===== src/rtl/btb_update_queue.sv =====
// btb_update_queue: write-side companion of the branch target buffer.
// Resolved-branch records arrive from the backend, records that would not
// change the BTB are dropped, and the rest are buffered in a small FIFO that
// drains one entry per cycle into the BTB write port.
// Optional build macro: BTB_UPD_DEDUP_EN merges a record into the most recently
// pushed queued entry when both carry the same PC.
module btb_update_queue #(
    parameter int DEPTH     = 4,
    parameter int CNT_WIDTH = $clog2(DEPTH) + 1
) (
    input  logic                 clk,
    input  logic                 reset,
    input  logic                 upd_valid_i,
    output logic                 upd_ready_o,
    input  logic [29:0]          upd_pc_i,
    input  logic                 upd_taken_i,
    input  logic [29:0]          upd_bta_i,
    input  logic [1:0]           upd_br_type_i,
    input  logic                 upd_btb_miss_i,
    input  logic [29:0]          upd_pred_bta_i,
    input  logic                 wr_block_i,
    output logic                 btb_we_o,
    output logic [29:0]          btb_wpc_o,
    output logic [29:0]          btb_bta_o,
    output logic [1:0]           btb_br_type_o,
    output logic [CNT_WIDTH-1:0] count_o
);
    localparam int PTR_W = $clog2(DEPTH);
    localparam logic [CNT_WIDTH-1:0] FULL_CNT = CNT_WIDTH'(DEPTH);

    logic [29:0]          pc_mem   [DEPTH];
    logic [29:0]          bta_mem  [DEPTH];
    logic [1:0]           type_mem [DEPTH];
    logic [PTR_W-1:0]     head_q;
    logic [PTR_W-1:0]     tail_q;
    logic [CNT_WIDTH-1:0] count_q;
    logic                 accept;
    logic                 qualify;
    logic                 pop;
    logic                 push;
    logic                 dedup_hit;

    // Handshake: a record transfers on any edge where upd_valid_i and
    // upd_ready_o are both high; the producer holds its record stable until
    // then. Ready depends only on registered occupancy, so a full queue refuses
    // even if it pops on that same edge.
    assign upd_ready_o = (count_q != FULL_CNT);
    assign accept      = upd_valid_i & upd_ready_o;
    // Only taken branches that missed or mispredicted the target need a write.
    assign qualify     = accept & upd_taken_i &
                         (upd_btb_miss_i | (upd_pred_bta_i != upd_bta_i));

    // The drain side is combinational from the head entry.
    assign btb_we_o      = (count_q != '0) & ~wr_block_i;
    assign btb_wpc_o     = pc_mem[head_q];
    assign btb_bta_o     = bta_mem[head_q];
    assign btb_br_type_o = type_mem[head_q];
    assign pop           = btb_we_o;
    assign count_o       = count_q;

`ifdef BTB_UPD_DEDUP_EN
    logic [PTR_W-1:0] last_idx;

    // Newest queued entry sits just behind the tail; it is only safe to edit
    // if it is not the head being written out on this same edge.
    always_comb begin
        last_idx  = tail_q - PTR_W'(1);
        dedup_hit = qualify & (count_q != '0) &
                    ~(pop & (count_q == CNT_WIDTH'(1))) &
                    (pc_mem[last_idx] == upd_pc_i);
    end
`else
    assign dedup_hit = 1'b0;
`endif

    assign push = qualify & ~dedup_hit;

    // Pointer and occupancy bookkeeping; pointers wrap naturally at DEPTH.
    always_ff @(posedge clk) begin
        if (reset) begin
            head_q  <= '0;
            tail_q  <= '0;
            count_q <= '0;
        end else begin
            if (push) tail_q <= tail_q + PTR_W'(1);
            if (pop)  head_q <= head_q + PTR_W'(1);
            case ({push, pop})
                2'b10:   count_q <= count_q + CNT_WIDTH'(1);
                2'b01:   count_q <= count_q - CNT_WIDTH'(1);
                default: count_q <= count_q;
            endcase
        end
    end

    // Entry storage: full write at the tail, or an in-place target update.
    always_ff @(posedge clk) begin
        if (push) begin
            pc_mem[tail_q]   <= upd_pc_i;
            bta_mem[tail_q]  <= upd_bta_i;
            type_mem[tail_q] <= upd_br_type_i;
        end
`ifdef BTB_UPD_DEDUP_EN
        else if (dedup_hit) begin
            bta_mem[last_idx]  <= upd_bta_i;
            type_mem[last_idx] <= upd_br_type_i;
        end
`endif
    end

endmodule


===== config.mk =====
export PLATFORM = asap7
export DESIGN_NAME = btb_update_queue
export DESIGN_NICKNAME = d
export VERILOG_FILES = /design/src/rtl/btb_update_queue.sv
export SDC_FILE = /design/constraint.sdc
export NUM_CORES = 1
export LEC_CHECK = 0
export BUFFER_PORTS_ARGS = -buffer_cell BUFx2_ASAP7_75t_R
export CORE_MARGIN = 1
export CORE_UTILIZATION = 35
export CORNER = WC
export DETAILED_ROUTE_END_ITERATION = 12
export PLACE_DENSITY_LB_ADDON = 0.1
export SYNTH_ARGS = -nofsm -noshare
export SYNTH_HDL_FRONTEND = slang
export SYNTH_SLANG_ARGS = --single-unit

===== constraint.sdc =====
# times in ps, capacitances in fF
create_clock -name clk -period 740 [get_ports clk]
set_input_delay 111 -clock clk [delete_from_list [all_inputs] [get_ports clk]]
set_output_delay 111 -clock clk [all_outputs]
set_load 1 [all_outputs]

===== asap7_excerpts/config.mk =====
# Excerpt of asap7/config.mk
# The design's config.mk overrides what is set with ?=.
export DONT_USE_CELLS          = *x1p*_ASAP7* *xp*_ASAP7*
export DONT_USE_CELLS          += SDF* ICG*
export IO_PLACER_H             ?= M4
export IO_PLACER_V             ?= M5
export MIN_ROUTING_LAYER       ?= M2
export MIN_CLK_ROUTING_LAYER   ?= M4
export MAX_ROUTING_LAYER       ?= M7

===== asap7_excerpts/tech.lef =====
# Excerpt of asap7/lef/asap7_tech_1x_201209.lef
LAYER M1
  TYPE ROUTING ;
  DIRECTION VERTICAL ;
  PITCH 0.036 ;
  WIDTH 0.018 ;
END M1
LAYER M2
  TYPE ROUTING ;
  DIRECTION HORIZONTAL ;
  WIDTH 0.018 ;
  PITCH 0.045 0.036 ;
END M2
LAYER M3
  TYPE ROUTING ;
  DIRECTION VERTICAL ;
  PITCH 0.036 ;
  WIDTH 0.018 ;
END M3
LAYER M4
  TYPE ROUTING ;
  DIRECTION HORIZONTAL ;
  PITCH 0.048 ;
  WIDTH 0.024 ;
END M4
LAYER M5
  TYPE ROUTING ;
  DIRECTION VERTICAL ;
  PITCH 0.048 ;
  WIDTH 0.024 ;
END M5
LAYER M6
  TYPE ROUTING ;
  DIRECTION HORIZONTAL ;
  PITCH 0.064 ;
  WIDTH 0.032 ;
END M6
LAYER M7
  TYPE ROUTING ;
  DIRECTION VERTICAL ;
  PITCH 0.064 ;
  WIDTH 0.032 ;
  TYPE ROUTING ;
  DIRECTION VERTICAL ;
END M7
# Excerpt of asap7/lef/asap7sc7p5t_28_R_1x_220121a.lef
SITE asap7sc7p5t
  CLASS CORE ;
  SIZE 0.054 BY 0.270 ;
END asap7sc7p5t

===== asap7_excerpts/setRC.tcl =====
# Excerpt of asap7/setRC.tcl
# Resistance in kohm and capacitance in fF, per um of wire. Final timing uses extracted values instead.
set_layer_rc -layer M2 -resistance 4.62311E-02 -capacitance 1.84542E-01
set_layer_rc -layer M3 -resistance 3.63251E-02 -capacitance 1.53955E-01
set_layer_rc -layer M4 -resistance 2.03083E-02 -capacitance 1.89434E-01
set_layer_rc -layer M5 -resistance 1.93005E-02 -capacitance 1.71593E-01
set_layer_rc -layer M6 -resistance 1.18619E-02 -capacitance 1.76146E-01
set_layer_rc -layer M7 -resistance 1.25311E-02 -capacitance 1.47030E-01
set_wire_rc -signal -resistance 3.23151E-02 -capacitance 1.73323E-01
set_wire_rc -clock -resistance 5.13971E-02 -capacitance 1.44549E-01

===== asap7_excerpts/cells.lib =====
/* Parts of the Liberty data used for synthesis and timing (excerpt, values as in the source). It
   holds, for a selection of cell families, the type with the most instances after synthesis of run
   1. Some cells of the worst setup path after layout of run 1 are included. Delay tables are given
   for some arcs of that path, cut to the rows and columns near its slews and loads. Of an arc's
   conditions, only those that set its delay on the path are kept. Units and nominal conditions, the
   same in each file, are given once. Everything else is left out. */
/* asap7/lib/NLDM/asap7sc7p5t_AO_RVT_SS_nldm_211120.lib.gz */
library (asap7sc7p5t_AO_RVT_SS_nldm_211120) {
  delay_model : table_lookup;
  capacitive_load_unit (1,ff);
  leakage_power_unit : "1pW";
  time_unit : "1ps";
  voltage_unit : "1V";
  nom_temperature : 100;
  nom_voltage : 0.63;
  operating_conditions (PVT_0P63V_100C) {
    process : 1;
    temperature : 100;
    voltage : 0.63;
  }
  lu_table_template (delay_template_7x7_x1) {
    variable_1 : input_net_transition;
    variable_2 : total_output_net_capacitance;
  }
  cell (AO21x1_ASAP7_75t_R) {
    area : 0.08748;
    pin (Y) {
      direction : output;
      function : "(A1 * A2) + (B)";
      timing () {
        related_pin : "B";
        timing_sense : positive_unate;
        timing_type : combinational;
        when : "(!A1 * A2)";
        cell_fall (delay_template_7x7_x1) {
          index_1 ("20, 40");
          index_2 ("0.72, 1.44");
          values ( \
            "34.9007, 39.5338", \
            "39.6074, 44.2429" \
          );
        }
      }
    }
    pin (A1) {
      direction : input;
      capacitance : 0.514506;
      rise_capacitance : 0.514506;
      fall_capacitance : 0.50706;
    }
    pin (A2) {
      direction : input;
      capacitance : 0.528252;
      rise_capacitance : 0.528014;
      fall_capacitance : 0.528252;
    }
    pin (B) {
      direction : input;
      capacitance : 0.529141;
      rise_capacitance : 0.525341;
      fall_capacitance : 0.529141;
    }
  }
}
/* asap7/lib/NLDM/asap7sc7p5t_INVBUF_RVT_SS_nldm_220122.lib.gz */
library (asap7sc7p5t_INVBUF_RVT_SS_nldm_211120) {
  lu_table_template (delay_template_7x7_x1) {
    variable_1 : input_net_transition;
    variable_2 : total_output_net_capacitance;
  }
  cell (BUFx2_ASAP7_75t_R) {
    area : 0.0729;
    pin (Y) {
      direction : output;
      function : "A";
      timing () {
        related_pin : "A";
        timing_sense : positive_unate;
        timing_type : combinational;
        cell_rise (delay_template_7x7_x1) {
          index_1 ("160, 320");
          index_2 ("11.52, 23.04, 46.08");
          values ( \
            "95.437, 132.318, 205.994", \
            "115.442, 152.355, 226.391" \
          );
        }
      }
    }
    pin (A) {
      direction : input;
      capacitance : 0.5065;
      rise_capacitance : 0.5065;
      fall_capacitance : 0.506375;
    }
  }
  cell (INVx1_ASAP7_75t_R) {
    area : 0.04374;
    leakage_power () {
      value : 707.158;
    }
    pin (Y) {
      direction : output;
      function : "!A";
    }
    pin (A) {
      direction : input;
      capacitance : 0.578766;
      rise_capacitance : 0.578766;
      fall_capacitance : 0.578112;
    }
  }
}
/* asap7/lib/NLDM/asap7sc7p5t_OA_RVT_SS_nldm_211120.lib.gz */
library (asap7sc7p5t_OA_RVT_SS_nldm_211120) {
  lu_table_template (delay_template_7x7_x1) {
    variable_1 : input_net_transition;
    variable_2 : total_output_net_capacitance;
  }
  cell (OA211x2_ASAP7_75t_R) {
    area : 0.11664;
    pin (Y) {
      direction : output;
      function : "(A1 * B * C) + (A2 * B * C)";
      timing () {
        related_pin : "B";
        timing_sense : positive_unate;
        timing_type : combinational;
        when : "(A1 * A2 * C)";
        cell_fall (delay_template_7x7_x1) {
          index_1 ("20, 40, 80");
          index_2 ("1.44, 2.88, 5.76");
          values ( \
            "57.5715, 63.7942, 73.5612", \
            "64.5959, 70.8144, 80.6286", \
            "79.7972, 85.8514, 95.6142" \
          );
        }
      }
    }
    pin (A1) {
      direction : input;
      capacitance : 0.452518;
      rise_capacitance : 0.450054;
      fall_capacitance : 0.452518;
    }
    pin (A2) {
      direction : input;
      capacitance : 0.481403;
      rise_capacitance : 0.481403;
      fall_capacitance : 0.480953;
    }
    pin (B) {
      direction : input;
      capacitance : 0.364942;
      rise_capacitance : 0.364942;
      fall_capacitance : 0.359935;
    }
    pin (C) {
      direction : input;
      capacitance : 0.375156;
      rise_capacitance : 0.375156;
      fall_capacitance : 0.368269;
    }
  }
  cell (OA21x2_ASAP7_75t_R) {
    area : 0.10206;
    leakage_power () {
      value : 2495.68;
    }
    pin (Y) {
      direction : output;
      function : "(A1 * B) + (A2 * B)";
    }
    pin (A1) {
      direction : input;
      capacitance : 0.513005;
      rise_capacitance : 0.508331;
      fall_capacitance : 0.513005;
    }
    pin (A2) {
      direction : input;
      capacitance : 0.542924;
      rise_capacitance : 0.542924;
      fall_capacitance : 0.542145;
    }
    pin (B) {
      direction : input;
      capacitance : 0.531608;
      rise_capacitance : 0.531608;
      fall_capacitance : 0.525547;
    }
  }
}
/* asap7/lib/NLDM/asap7sc7p5t_SEQ_RVT_SS_nldm_220123.lib */
library (asap7sc7p5t_SEQ_RVT_SS_nldm_220123) {
  lu_table_template (delay_template_7x7) {
    variable_1 : input_net_transition;
    variable_2 : total_output_net_capacitance;
  }
  cell (DFFHQNx1_ASAP7_75t_R) {
    area : 0.2916;
    leakage_power () {
      value : 3148.24;
    }
    pin (QN) {
      direction : output;
      function : "IQN";
    }
    pin (CLK) {
      direction : input;
      capacitance : 0.446638;
      rise_capacitance : 0.446567;
      fall_capacitance : 0.446638;
    }
    pin (D) {
      direction : input;
      capacitance : 0.524726;
      rise_capacitance : 0.524726;
      fall_capacitance : 0.518657;
    }
    ff (IQN,IQNN) {
      clocked_on : "CLK";
      next_state : "!D";
    }
  }
  cell (DFFHQNx3_ASAP7_75t_R) {
    area : 0.32076;
    pin (QN) {
      direction : output;
      function : "IQN";
      timing () {
        related_pin : "CLK";
        timing_sense : non_unate;
        timing_type : rising_edge;
        cell_rise (delay_template_7x7) {
          index_1 ("10, 20, 40");
          index_2 ("23.04, 46.08, 92.16");
          values ( \
            "154.928, 206.982, 306.553", \
            "158.621, 210.676, 310.245", \
            "165.425, 217.479, 317.05" \
          );
        }
      }
    }
    pin (CLK) {
      direction : input;
      capacitance : 0.447474;
      rise_capacitance : 0.447474;
      fall_capacitance : 0.446853;
    }
    pin (D) {
      direction : input;
      capacitance : 0.52504;
      rise_capacitance : 0.52504;
      fall_capacitance : 0.518945;
    }
    ff (IQN,IQNN) {
      clocked_on : "CLK";
      next_state : "!D";
    }
  }
}
/* asap7/lib/NLDM/asap7sc7p5t_SIMPLE_RVT_SS_nldm_211120.lib.gz */
library (asap7sc7p5t_SIMPLE_RVT_SS_nldm_211120) {
  lu_table_template (delay_template_7x7_x1) {
    variable_1 : input_net_transition;
    variable_2 : total_output_net_capacitance;
  }
  cell (NAND2x1_ASAP7_75t_R) {
    area : 0.08748;
    leakage_power () {
      value : 1019.9;
    }
    pin (Y) {
      direction : output;
      function : "(!A) + (!B)";
      timing () {
        related_pin : "B";
        timing_sense : negative_unate;
        timing_type : combinational;
        cell_fall (delay_template_7x7_x1) {
          index_1 ("80, 160");
          index_2 ("0.72, 1.44");
          values ( \
            "22.5577, 29.4689", \
            "28.3729, 38.0318" \
          );
        }
      }
    }
    pin (A) {
      direction : input;
      capacitance : 0.924899;
      rise_capacitance : 0.924899;
      fall_capacitance : 0.89242;
    }
    pin (B) {
      direction : input;
      capacitance : 0.924444;
      rise_capacitance : 0.924352;
      fall_capacitance : 0.924444;
    }
  }
}

### Word level (Yosys, flattened, before mapping)

Memories as Yosys holds them, arrays and structs flattened. A register that Yosys moved wholly into a read port is not among the register bits.
Cells that the tools add are included.

| word-level totals | value |
|---|---|
| bits in registers | 7 |
| word-level logic and storage cells | 31 |
| bits in writable memories | 248 |
| output and inout port bits | 67 |
| input bits | 98 |
| memories kept | 3 |

Memory list:

| name | words | width | read ports | clocked after Yosys merged registers in | wr ports | RTL line | source |
|---|---|---|---|---|---|---|---|
| bta_mem | 4 | 30 | 1 | 1 | 1 | 32 | `logic [29:0] bta_mem [DEPTH];` |
| pc_mem | 4 | 30 | 1 | 1 | 1 | 31 | `logic [29:0] pc_mem [DEPTH];` |
| type_mem | 4 | 2 | 1 | 1 | 1 | 33 | `logic [1:0] type_mem [DEPTH];` |

| operators by class | value |
|---|---|
| add/sub/neg operators | 4 |
| equality and inequality tests | 4 |
| reductions and logical operators | 2 |
| bitwise logic cells | 6 |
| muxes and demuxes | 9 |

Operators with widths:

| kind | count |
|---|---|
| $ne A30 B30 Y1 | 1 |
| $mux W2 | 6 |
| $pmux W3 S2 | 1 |
| $add A2 B1 Y2 const B | 2 |
| $and A1 B1 Y1 | 4 |
| $add A3 B1 Y3 const B | 1 |
| $ne A3 B3 Y1 const B | 1 |
| $reduce_bool A3 Y1 | 1 |
| $sub A3 B1 Y3 const B | 1 |
| $eq A2 B1 Y1 const B | 1 |
| $eq A2 B2 Y1 const B | 1 |
| $mux W1 | 2 |
| $reduce_bool A2 Y1 | 1 |
| $not A1 Y1 | 1 |
| $or A1 B1 Y1 | 1 |

### Logic depth before layout (Yosys ltp)

Gate-level depths: netlist of run 1.

| depth | value |
|---|---|
| word-level depth | 6 |
| gate-level depth with buffers | 9 |
| gate-level depth less buffers | 7 |

### Worst setup path after synthesis of run 1

No wires, ideal clock.

| timing | value |
|---|---|
| path type | input-to-reg |
| start point | in upd_pred_bta_i[12] |
| end point | mem bta_mem[0][10] |
| setup slack | 234.3 ps |
| setup time | 28.2 ps |
| path buffers | 3 |
| data arrival time | 477.4 ps |
| required time | 711.8 ps |
| stages on the path | 9 |
| cell sequence | XNOR2x2 -> AND4x1 -> AND4x1 -> AND5x2 -> AO211x2 -> BUFx12f -> BUFx12f -> BUFx12f -> OA21x2 |

| on the way | value |
|---|---|
| longest elaborated chain between the ends | 5 |

Ends and longest elaborated chain:

| element | RTL line | source |
|---|---|---|
| start: declaration | 20 | `input logic [29:0] upd_pred_bta_i,` |
| $ne A30 B30 Y1 | 51 | `(upd_btb_miss_i \| (upd_pred_bta_i != upd_bta_i));` |
| $or A1 B1 Y1 | 51 |  |
| $and A1 B1 Y1 | 50 | `assign qualify = accept & upd_taken_i &` |
| $mux W1 | 97 | `if (push) begin` |
| $mux W1 (implied by the code) | 99 | `bta_mem[tail_q] <= upd_bta_i;` |
| end: declaration | 32 |  |

No other way between the ends.

### Use of the excerpt's cells after synthesis of run 1

Instances and area:

| cell type | count | area (um2) |
|---|---|---|
| NAND2x1 | 296 | 25.894 |
| DFFHQNx1 | 257 | 74.941 |
| OA21x2 | 229 | 23.372 |
| INVx1 | 145 | 6.342 |
| AO21x1 | 137 | 11.985 |
| OA211x2 | 64 | 7.465 |
| BUFx2 | 43 | 3.135 |
| types not in the excerpt (25) | 221 | 28.766 |
| total | 1,392 | 181.900 |

### Worst setup path after layout of run 1, arc by arc

With extracted wires. A load is pins plus wire; the timer also models wire resistance, so a delay can differ from the table's value at that load.

| launch | value |
|---|---|
| path type | reg-to-output |
| clock arrival at the launching flip-flop | 125.1 ps |

Arcs:

| cell type | pins | edge in and out | input wire delay (ps) | input slew (ps) | fanout | load capacitance (fF) | cell delay (ps) |
|---|---|---|---|---|---|---|---|
| DFFHQNx3 | CLK->QN | rise->rise | 0.0 | 20.8 | 36 | 34.18 | 180.7 |
| BUFx2 | A->Y | rise->rise | 6.0 | 199.9 | 16 | 13.90 | 107.1 |
| NAND2x1 | B->Y | rise->fall | 2.3 | 110.9 | 1 | 0.46 | 21.9 |
| OA211x2 | B->Y | fall->fall | 0.0 | 27.4 | 1 | 0.72 | 57.0 |
| AO21x1 | B->Y | fall->fall | 0.1 | 20.8 | 1 | 1.15 | 37.8 |
| BUFx2 | A->Y | fall->fall | 0.2 | 22.0 | 1 | 1.16 | 32.7 |

| at the end point | value |
|---|---|
| data arrival time | 571.1 ps |
| required time | 629.0 ps |
| setup slack | 57.9 ps |

==> results of run 1 <==
-- sequential cells by signal, indices dropped and copies added (netlist names), named ones only --
name / flops
bta_mem: 120
tail_q: 2
type_mem: 8
head_q: 2
count_o: 3
pc_mem: 120
-- per-stage QoR --
step                std cells  utilization  setup WS, ps  area (µm²)  hold slack [ps]
floorplan                1392            -         234.3       181.9            94.63
global placement         1656       0.3649         108.3       188.1            96.75
detailed placement       1656       0.3649         105.0       188.1            96.99
CTS                      1686       0.3772         46.63       194.5            19.77
global route             1686       0.3772         30.80       194.5            18.11
finish                   1686       0.3772         57.90       194.5            24.76
-- critical path, cell delays in order (launching register included) --
cell and delay, ps:
DFFHQNx3_ASAP7_75t_R 181, BUFx2_ASAP7_75t_R 107, NAND2x1_ASAP7_75t_R 22, OA211x2_ASAP7_75t_R 57, AO21x1_ASAP7_75t_R 38, BUFx2_ASAP7_75t_R 33
-- worst paths after layout --
path / slack, ps / cells after the start / end / startpoint
setup reg to reg: 220 / 6 / pc_mem[3][7] / count_o[1]
hold reg to reg: 98 / 2 / bta_mem[0][16] / bta_mem[0][16]
hold / removal: 25 / 2 / bta_mem[2][3] / upd_bta_i[3]
setup / recovery: 58 / 5 / btb_wpc_o[20] / register
-- layer usage --
layer | track usage | vias up | wire length [µm]
M5 | 0.02198 | 0 | 160
M2 | 0.1771 | 6296 | 1696
M6 | 0 | 0 | 0
M1 | - | 4747 | -
M4 | 0.01900 | 123 | 230
M3 | 0.1329 | 407 | 1591
M7 | 0 | - | 0
-- kinds of logic (layout without fill, tap and decap cells) --
group | count (synthesis) | after routing
simple gates | 408 | 408
flops | 257 | 257
buf+inv | 245 | 371
compound gates | 459 | 459
xor+xnor | 23 | 23
-- final cells by class --
class                      instances  area [µm²]
clock buffer                      28       6.080
clock inverter                     2      0.2624
fill                            2633       321.1
inverter                         145       6.371
multi-input combinational        890       86.66
sequential                       257       75.00
tap                              168       4.899
timing repair buffer             196       15.19
-- power groups by stage --
stage	registers, µW	logic [µW]	clock network, µW
global route	510	417	264
detailed placement	515	397	0
floorplan	503	312	0
finish	504	392	248
global placement	515	397	0
CTS	505	399	254
-- cell usage in the layout (no fill, tap or decap), types with 4 or more instances in the layout --
cell type,instances
AND2x2_ASAP7_75t_R,7
AND4x1_ASAP7_75t_R,7
AO211x2_ASAP7_75t_R,4
AO21x1_ASAP7_75t_R,137
AO21x2_ASAP7_75t_R,10
AO22x1_ASAP7_75t_R,4
BUFx16f_ASAP7_75t_R,14
BUFx2_ASAP7_75t_R,183
BUFx3_ASAP7_75t_R,7
BUFx5_ASAP7_75t_R,5
BUFx6f_ASAP7_75t_R,8
DFFHQNx1_ASAP7_75t_R,255
INVx1_ASAP7_75t_R,144
NAND2x1_ASAP7_75t_R,296
NOR2x1_ASAP7_75t_R,83
OA211x2_ASAP7_75t_R,64
OA21x2_ASAP7_75t_R,229
OR3x1_ASAP7_75t_R,4
XNOR2x2_ASAP7_75t_R,20
==> run summary, run 1 <==
The total of buffers placed on input and output ports is 164. Internal power comes to 813.2 µW. The final critical-path required period came out at 682.1 ps. Synthesis instantiated 32 different standard cells from the library. At the pin with the least slew margin, the transition time is 200.9 ps. The clock tree skew after final layout is 14.25 ps. The total vias in the final route is 11,573.

The sequential share of power is 0.441. Yosys attributes the largest share of cell area to DFFHQNx1_ASAP7_75t_R (41%), NAND2x1_ASAP7_75t_R (14%), OA21x2_ASAP7_75t_R (13%). The number of resized instances in the post-cts repair step is 0. The fraction of final layout cells with drive strength greater than 1 came out at 0.3775.

The worst setup path is captured at an output port. Synthesis produced a netlist with a net count of 1,490. The data required time of the worst path came out at 629 ps.

Across every metal layer, demand over resource in global routing totals 0.07166. The proportion of synthesized chip area in sequential cells is 0.4120. The largest net degree at the start of global routing is 59. The core region is 515.6 µm².

The cell with the most instances after synthesis is NAND2x1_ASAP7_75t_R. The synthesized area divided by synthesized cell count is 0.1307 µm². The die area is 614.9 µm². The starting utilization of the core area came out at 0.3528.

In the synthesized netlist, the number of instances is 1,392. The number of maximum-capacitance violations came out at 0. Of the total power, the share spent switching nets is 0.2869.

The power per standard cell area is 5882 nW/µm². The post-synthesis cell area came out at 181.9 µm². The biggest fanout along the worst timing path is 36.

The tightest min-delay check is of the in2reg type. The first-pass GRT wire length came out at 5.645 mm. Of the available clock period, the critical path in the final layout requires 0.9218. The number of setup violations in the final report is 0. The routed length per instance is 2.183 µm. STA puts the critical path data arrival time at 571 ps.

The fraction of the mapped netlist area in compound gates came out at 0.2577. The share of total power dissipated in combinational logic is 0.342. The combinational family with the most area after synthesis is compound AO/OA/AOI/OAI gates. The number of buffers inserted for hold repair after clock tree synthesis is 0. The placed wire-length estimate is 2.502 mm. The highest achievable clock rate is 1466 MHz.

At the end of routability-driven placement, the weighted congestion stood at 0.5329. The count of antenna diodes in the layout came out at 0. The post-synthesis xor/xnor area fraction came out at 0.02028. The share of total power dissipated in the clock network is 0.217. The final number of max-transition violations is 0.

The leakage power summed over all cells is 2.380 µW. After synthesis, the share of flip-flops with an asynchronous set or reset is 0. Buffers inserted during clock tree synthesis total 17. The DRC marker count from the first detailed-route iteration is 152. The switching power is 328.2 µW. In this run the clock root is driven by a BUFx8_ASAP7_75t_R. Relative to the synthesized area, the layout overhead comes to 6.909%. During I/O placement, the number of pins put on the boundary was 165. The buffers inserted during post-CTS setup optimization came out at 0. The via density per instance came out at 6.864. The maximum clock path buffer count is 3. TritonCTS built the clock tree. The number of H-tree branching levels is 1. The remaining antenna violation count after routing is 0. The count of standard-cell rows is 84. At the later pin of the worst-skew pair, clock insertion delay measures 128 ps. The startpoint type of the worst setup path is a register. The synthesized-area fraction occupied by and/or/nand/nor cells is 0.1985. Of the total synthesized cell area, the portion taken by full adders, half adders and majority gates is 0. The overall routed net length came out at 3.680 mm. The largest voltage drop on the vdd net came out at 1.614 mV. By count the netlist is led by NAND2x1_ASAP7_75t_R (296), DFFHQNx1_ASAP7_75t_R (257), OA21x2_ASAP7_75t_R (229), INVx1_ASAP7_75t_R (145), AO21x1_ASAP7_75t_R (137). The critical path is of the reg2out type.

The via count of the first global-routing pass came to 10,640. The total of flip-flops plus latches after synthesis is 257. The most used flip-flop cell after synthesis is DFFHQNx1_ASAP7_75t_R. The sum of negative setup slack came out at 0 ps. The overflow left after global routing is 0.

From left edge to right edge, the die measures 24.80 µm. The number of endpoints with negative hold slack in the final report came out at 0. The final routed DRC violation total came out at 0. Setup repair after global routing left no endpoint under its margin. The area fraction of the dominant cell type after synthesis came out at 0.4120. The run finished with clean final reports. The number of warnings reported in the yosys synthesis log is 1. For this run, the post-layout net count is 1,605. The dominant cell type by area after synthesis is DFFHQNx1_ASAP7_75t_R.

The first detailed-routing pass ran for 4 iterations. The clock-pin slew on the worst setup and hold paths is 24 ps. The number of sinks driven by the clock tree is 257. The height of the die is 24.80 µm.

In this run the tightest slew margin relative to its limit is 0.3721. The total power draw is 1144 µW.
Note: power is estimated with default switching activity, not from simulation.
==> inputs of run 2 (changes only) <==
--- a/config.mk
+++ b/config.mk
@@ -5,7 +5,7 @@
 export SDC_FILE = /design/constraint.sdc
 export NUM_CORES = 1
 export LEC_CHECK = 0
-export BUFFER_PORTS_ARGS = -buffer_cell BUFx2_ASAP7_75t_R
+export BUFFER_PORTS_ARGS = -buffer_cell BUFx4_ASAP7_75t_R
 export CORE_MARGIN = 1
 export CORE_UTILIZATION = 35
 export CORNER = WC
==> run 2 against run 1 <==
Compared with the run above: critical path depth did not move; hold slack gained 12 ps; die area is the same; clock-buffer cell count fell by 3; first-iteration DRC count shrank 26%.
==> run summary, run 2 (synthesized netlist as in run 1, its figures left out) <==
STA classifies the critical path startpoint as a register. The number of filler instances in the final layout is 2,573 (-2.3%). The total of buffers placed on input and output ports was 164 (unchanged). The placeable core region came to 515.6 µm² (unchanged).

The buffers inserted during post-CTS setup optimization is 0 (unchanged). The proportion of power drawn by combinational gates was 0.362 (+0.020). The count of antenna diodes in the layout came out at 0 (unchanged). The biggest fanout along the worst timing path came out at 39 (+8.3%).

The number of sinks driven by the clock tree is 257 (unchanged). The min-delay analysis places its worst path in the category in2reg. The largest voltage drop on the vdd net came out at 1.705 mV (+5.7%). The actual slew at the worst max-slew pin came out at 220.5 ps (+19.60 ps). The routed length per instance came out at 2.228 µm (+2.1%).

The highest achievable clock rate came out at 1416 MHz (-3.4%). The total vias in the final route came out at 11,492 (-0.70%). Setup repair after global routing left no endpoint under its margin. The setup slack of the worst register-to-register path came out at 229 ps (+10 ps).

The switching power was 328.8 µW (+0.18%). The via count of the first global-routing pass came out at 10,692 (+0.49%). The post-place setup slack came out at 102.4 ps (-2.602 ps). The placed wire-length estimate was 2.554 mm (+2.1%). The data required time of the worst path came out at 629 ps (about the same).

The clock tree skew after final layout is 14.91 ps (+0.6605 ps). The final critical-path required period came out at 706.1 ps (+24.02 ps). The worst hold path begins at upd_bta_i[3]. The area growth from synthesis to layout is 9.827%. The sequential share of power is 0.422 (-0.019). The count of placed standard cells in the final layout, fillers left out came out at 1,686 (unchanged). The largest net degree at the start of global routing came out at 57 (-3.4%). The number of resized instances in the post-cts repair step was 0 (unchanged). The number of buffers created by CTS came out at 17 (unchanged). The fraction of final layout cells with drive strength greater than 1 is 0.3775 (unchanged).

The CTS tree is done. The first-pass GRT wire length is 5.775 mm (+2.3%). The leakage power summed over all cells came out at 2.512 µW (+5.5%). The via density per instance is 6.816 (-0.70%). The share of the cycle needed by the critical path after routing came out at 0.9542 (+0.03245). The I/O pin count is 165 (unchanged). The number of search-and-repair iterations in the first detailed-routing pass came out at 3 (-1). The worst reg-to-reg path cell count came out at 7 (+1). The clock-pin slew on the worst setup and hold paths is 24 ps (about the same). The sum of negative setup slack came out at 0 ps (unchanged). The tightest slew margin relative to the limit came out at 0.3109 (-0.06124). The internal power is 858.2 µW (+5.5%).

The weighted congestion reported at the end of routability-driven placement came to 0.5267 (-1.2%). The number of maximum-capacitance violations came out at 0 (unchanged). The starting utilization of the core area is 0.3528 (unchanged).

The final standard cell utilization of the core came out at 0.3875 (+0.01029). The count of standard-cell rows came to 84 (unchanged). The combined global-route utilization of all metal layers was 0.07323 (+0.001570). The worst hold margin is 37.03 ps (+12.27 ps).

The die area was 614.9 µm² (unchanged). Following the worst setup path forward leads to its endpoint at btb_wpc_o[10]. In the layout the commonest cells are NAND2x1_ASAP7_75t_R (296), DFFHQNx1_ASAP7_75t_R (255), OA21x2_ASAP7_75t_R (229). The net switching share of the total power came to 0.2764 (-0.01053). The number of endpoints with negative hold slack in the final report is 0 (unchanged).

The post-placement cell count came to 1,659 (+0.18%). The maximum clock path buffer count is 3 (unchanged). The clock power share came to 0.216 (about the same). The overflow left after global routing came out at 0 (unchanged). The DRC marker count from the first detailed-route iteration came out at 113 (-26%). Clock tree synthesis selected as its root buffer the cell BUFx8_ASAP7_75t_R. The kind of end point of the critical path is an output port. The net count of the finished layout was 1,608 (+0.19%). The remaining antenna violation count after routing came out at 0 (unchanged).

The most frequent standard cell in the layout excluding fill and tap cells is NAND2x1_ASAP7_75t_R. The number of H-tree branching levels came out at 1 (unchanged). The origin of the critical flop-to-flop path is count_o[1]. The number of buffers inserted for hold repair after clock tree synthesis came out at 0 (unchanged). The height of the die is 24.80 µm (unchanged). The startpoint-to-endpoint class of the critical path is reg2out. The worst register-to-register path ends at bta_mem[2][14]. The final number of max-transition violations is 0 (unchanged). The arrival time at the worst endpoint came out at 595 ps (+24 ps). The flow ran to the end, and the final reports show no timing, DRC or antenna violations. The final routed DRC violation total came to 0 (unchanged). The latest clock arrival within the worst-skew pair is 125 ps (-3 ps). The largest registers in the layout are bta_mem: 120 flops, pc_mem: 120 flops, type_mem: 8 flops. The chip width came out at 24.80 µm (unchanged).

The overall routed net length is 3.757 mm (+2.1%). The power per standard cell area is 5954 nW/µm² (+1.2%). The worst path setup slack after routing is 33.89 ps (-24.02 ps). The number of setup violations in the final report came to 0 (unchanged).
run 2: changes by cell type in the layout (fill, tap and decap cells not counted):
cell | previous run | this run
BUFx10_ASAP7_75t_R | 1 | 2
BUFx5_ASAP7_75t_R | 5 | 4
BUFx4_ASAP7_75t_R | 0 | 164
INVx5_ASAP7_75t_R | 0 | 1
BUFx3_ASAP7_75t_R | 7 | 5
INVx3_ASAP7_75t_R | 1 | 2
BUFx4f_ASAP7_75t_R | 3 | 4
BUFx2_ASAP7_75t_R | 183 | 17
BUFx6f_ASAP7_75t_R | 8 | 10
INVx8_ASAP7_75t_R | 1 | 0
INVx6_ASAP7_75t_R | 1 | 0
BUFx24_ASAP7_75t_R | 0 | 1
run 2: how the worst min path moves through the flow:
stage / depth (start not counted) / end
floorplan: 2 / bta_mem[3][18]
global placement: 2 / bta_mem[3][6]
detailed placement: 2 / type_mem[0][1]
CTS: 2 / bta_mem[1][3]
global route: 2 / bta_mem[1][3]
finish: 2 / bta_mem[1][3]
run 2: power groups by stage:
stage	logic [µW]	clock network, µW	registers [µW]
floorplan	312	0	503
global placement	436	0	513
detailed placement	436	0	512
CTS	438	263	503
global route	457	272	507
finish	430	257	502
run 2: cell type report:
cell class	instances	area [µm²]	share of cell area
multi-input cells	890	86.66	0.4338
flip-flops and latches	257	75.00	0.3754
repair buffers	199	20.27	0.1014
clock buffers	25	6.401	0.03204
inverters	145	6.371	0.03189
well taps	168	4.899	0.02452
clock inverters	2	0.1750	0.0008758
run 2: through the flow:
step | total power (µW) | instance area [µm²]
finish | 1190 | 199.8
global route | 1236 | 199.8
CTS | 1203 | 199.8
detailed placement | 948.1 | 193.2
global placement | 948.8 | 193.2
floorplan | 815.6 | 181.9
run 2: worst max-delay path, cell delays in order (launching register included):
cell                  delay (ps)
DFFHQNx3_ASAP7_75t_R         182
BUFx5_ASAP7_75t_R            106
NAND2x1_ASAP7_75t_R           21
OA211x2_ASAP7_75t_R           56
AO21x1_ASAP7_75t_R            39
BUFx4_ASAP7_75t_R             44
run 2: per-layer routing:
metal | track usage | routed length [µm] | up-vias
M1 | - | - | 4750
M3 | 0.1366 | 1652 | 343
M2 | 0.1830 | 1746 | 6274
M5 | 0.01897 | 137 | 2
M6 | 0 | 0 | 0
M4 | 0.01975 | 220 | 123
M7 | 0 | 0 | -
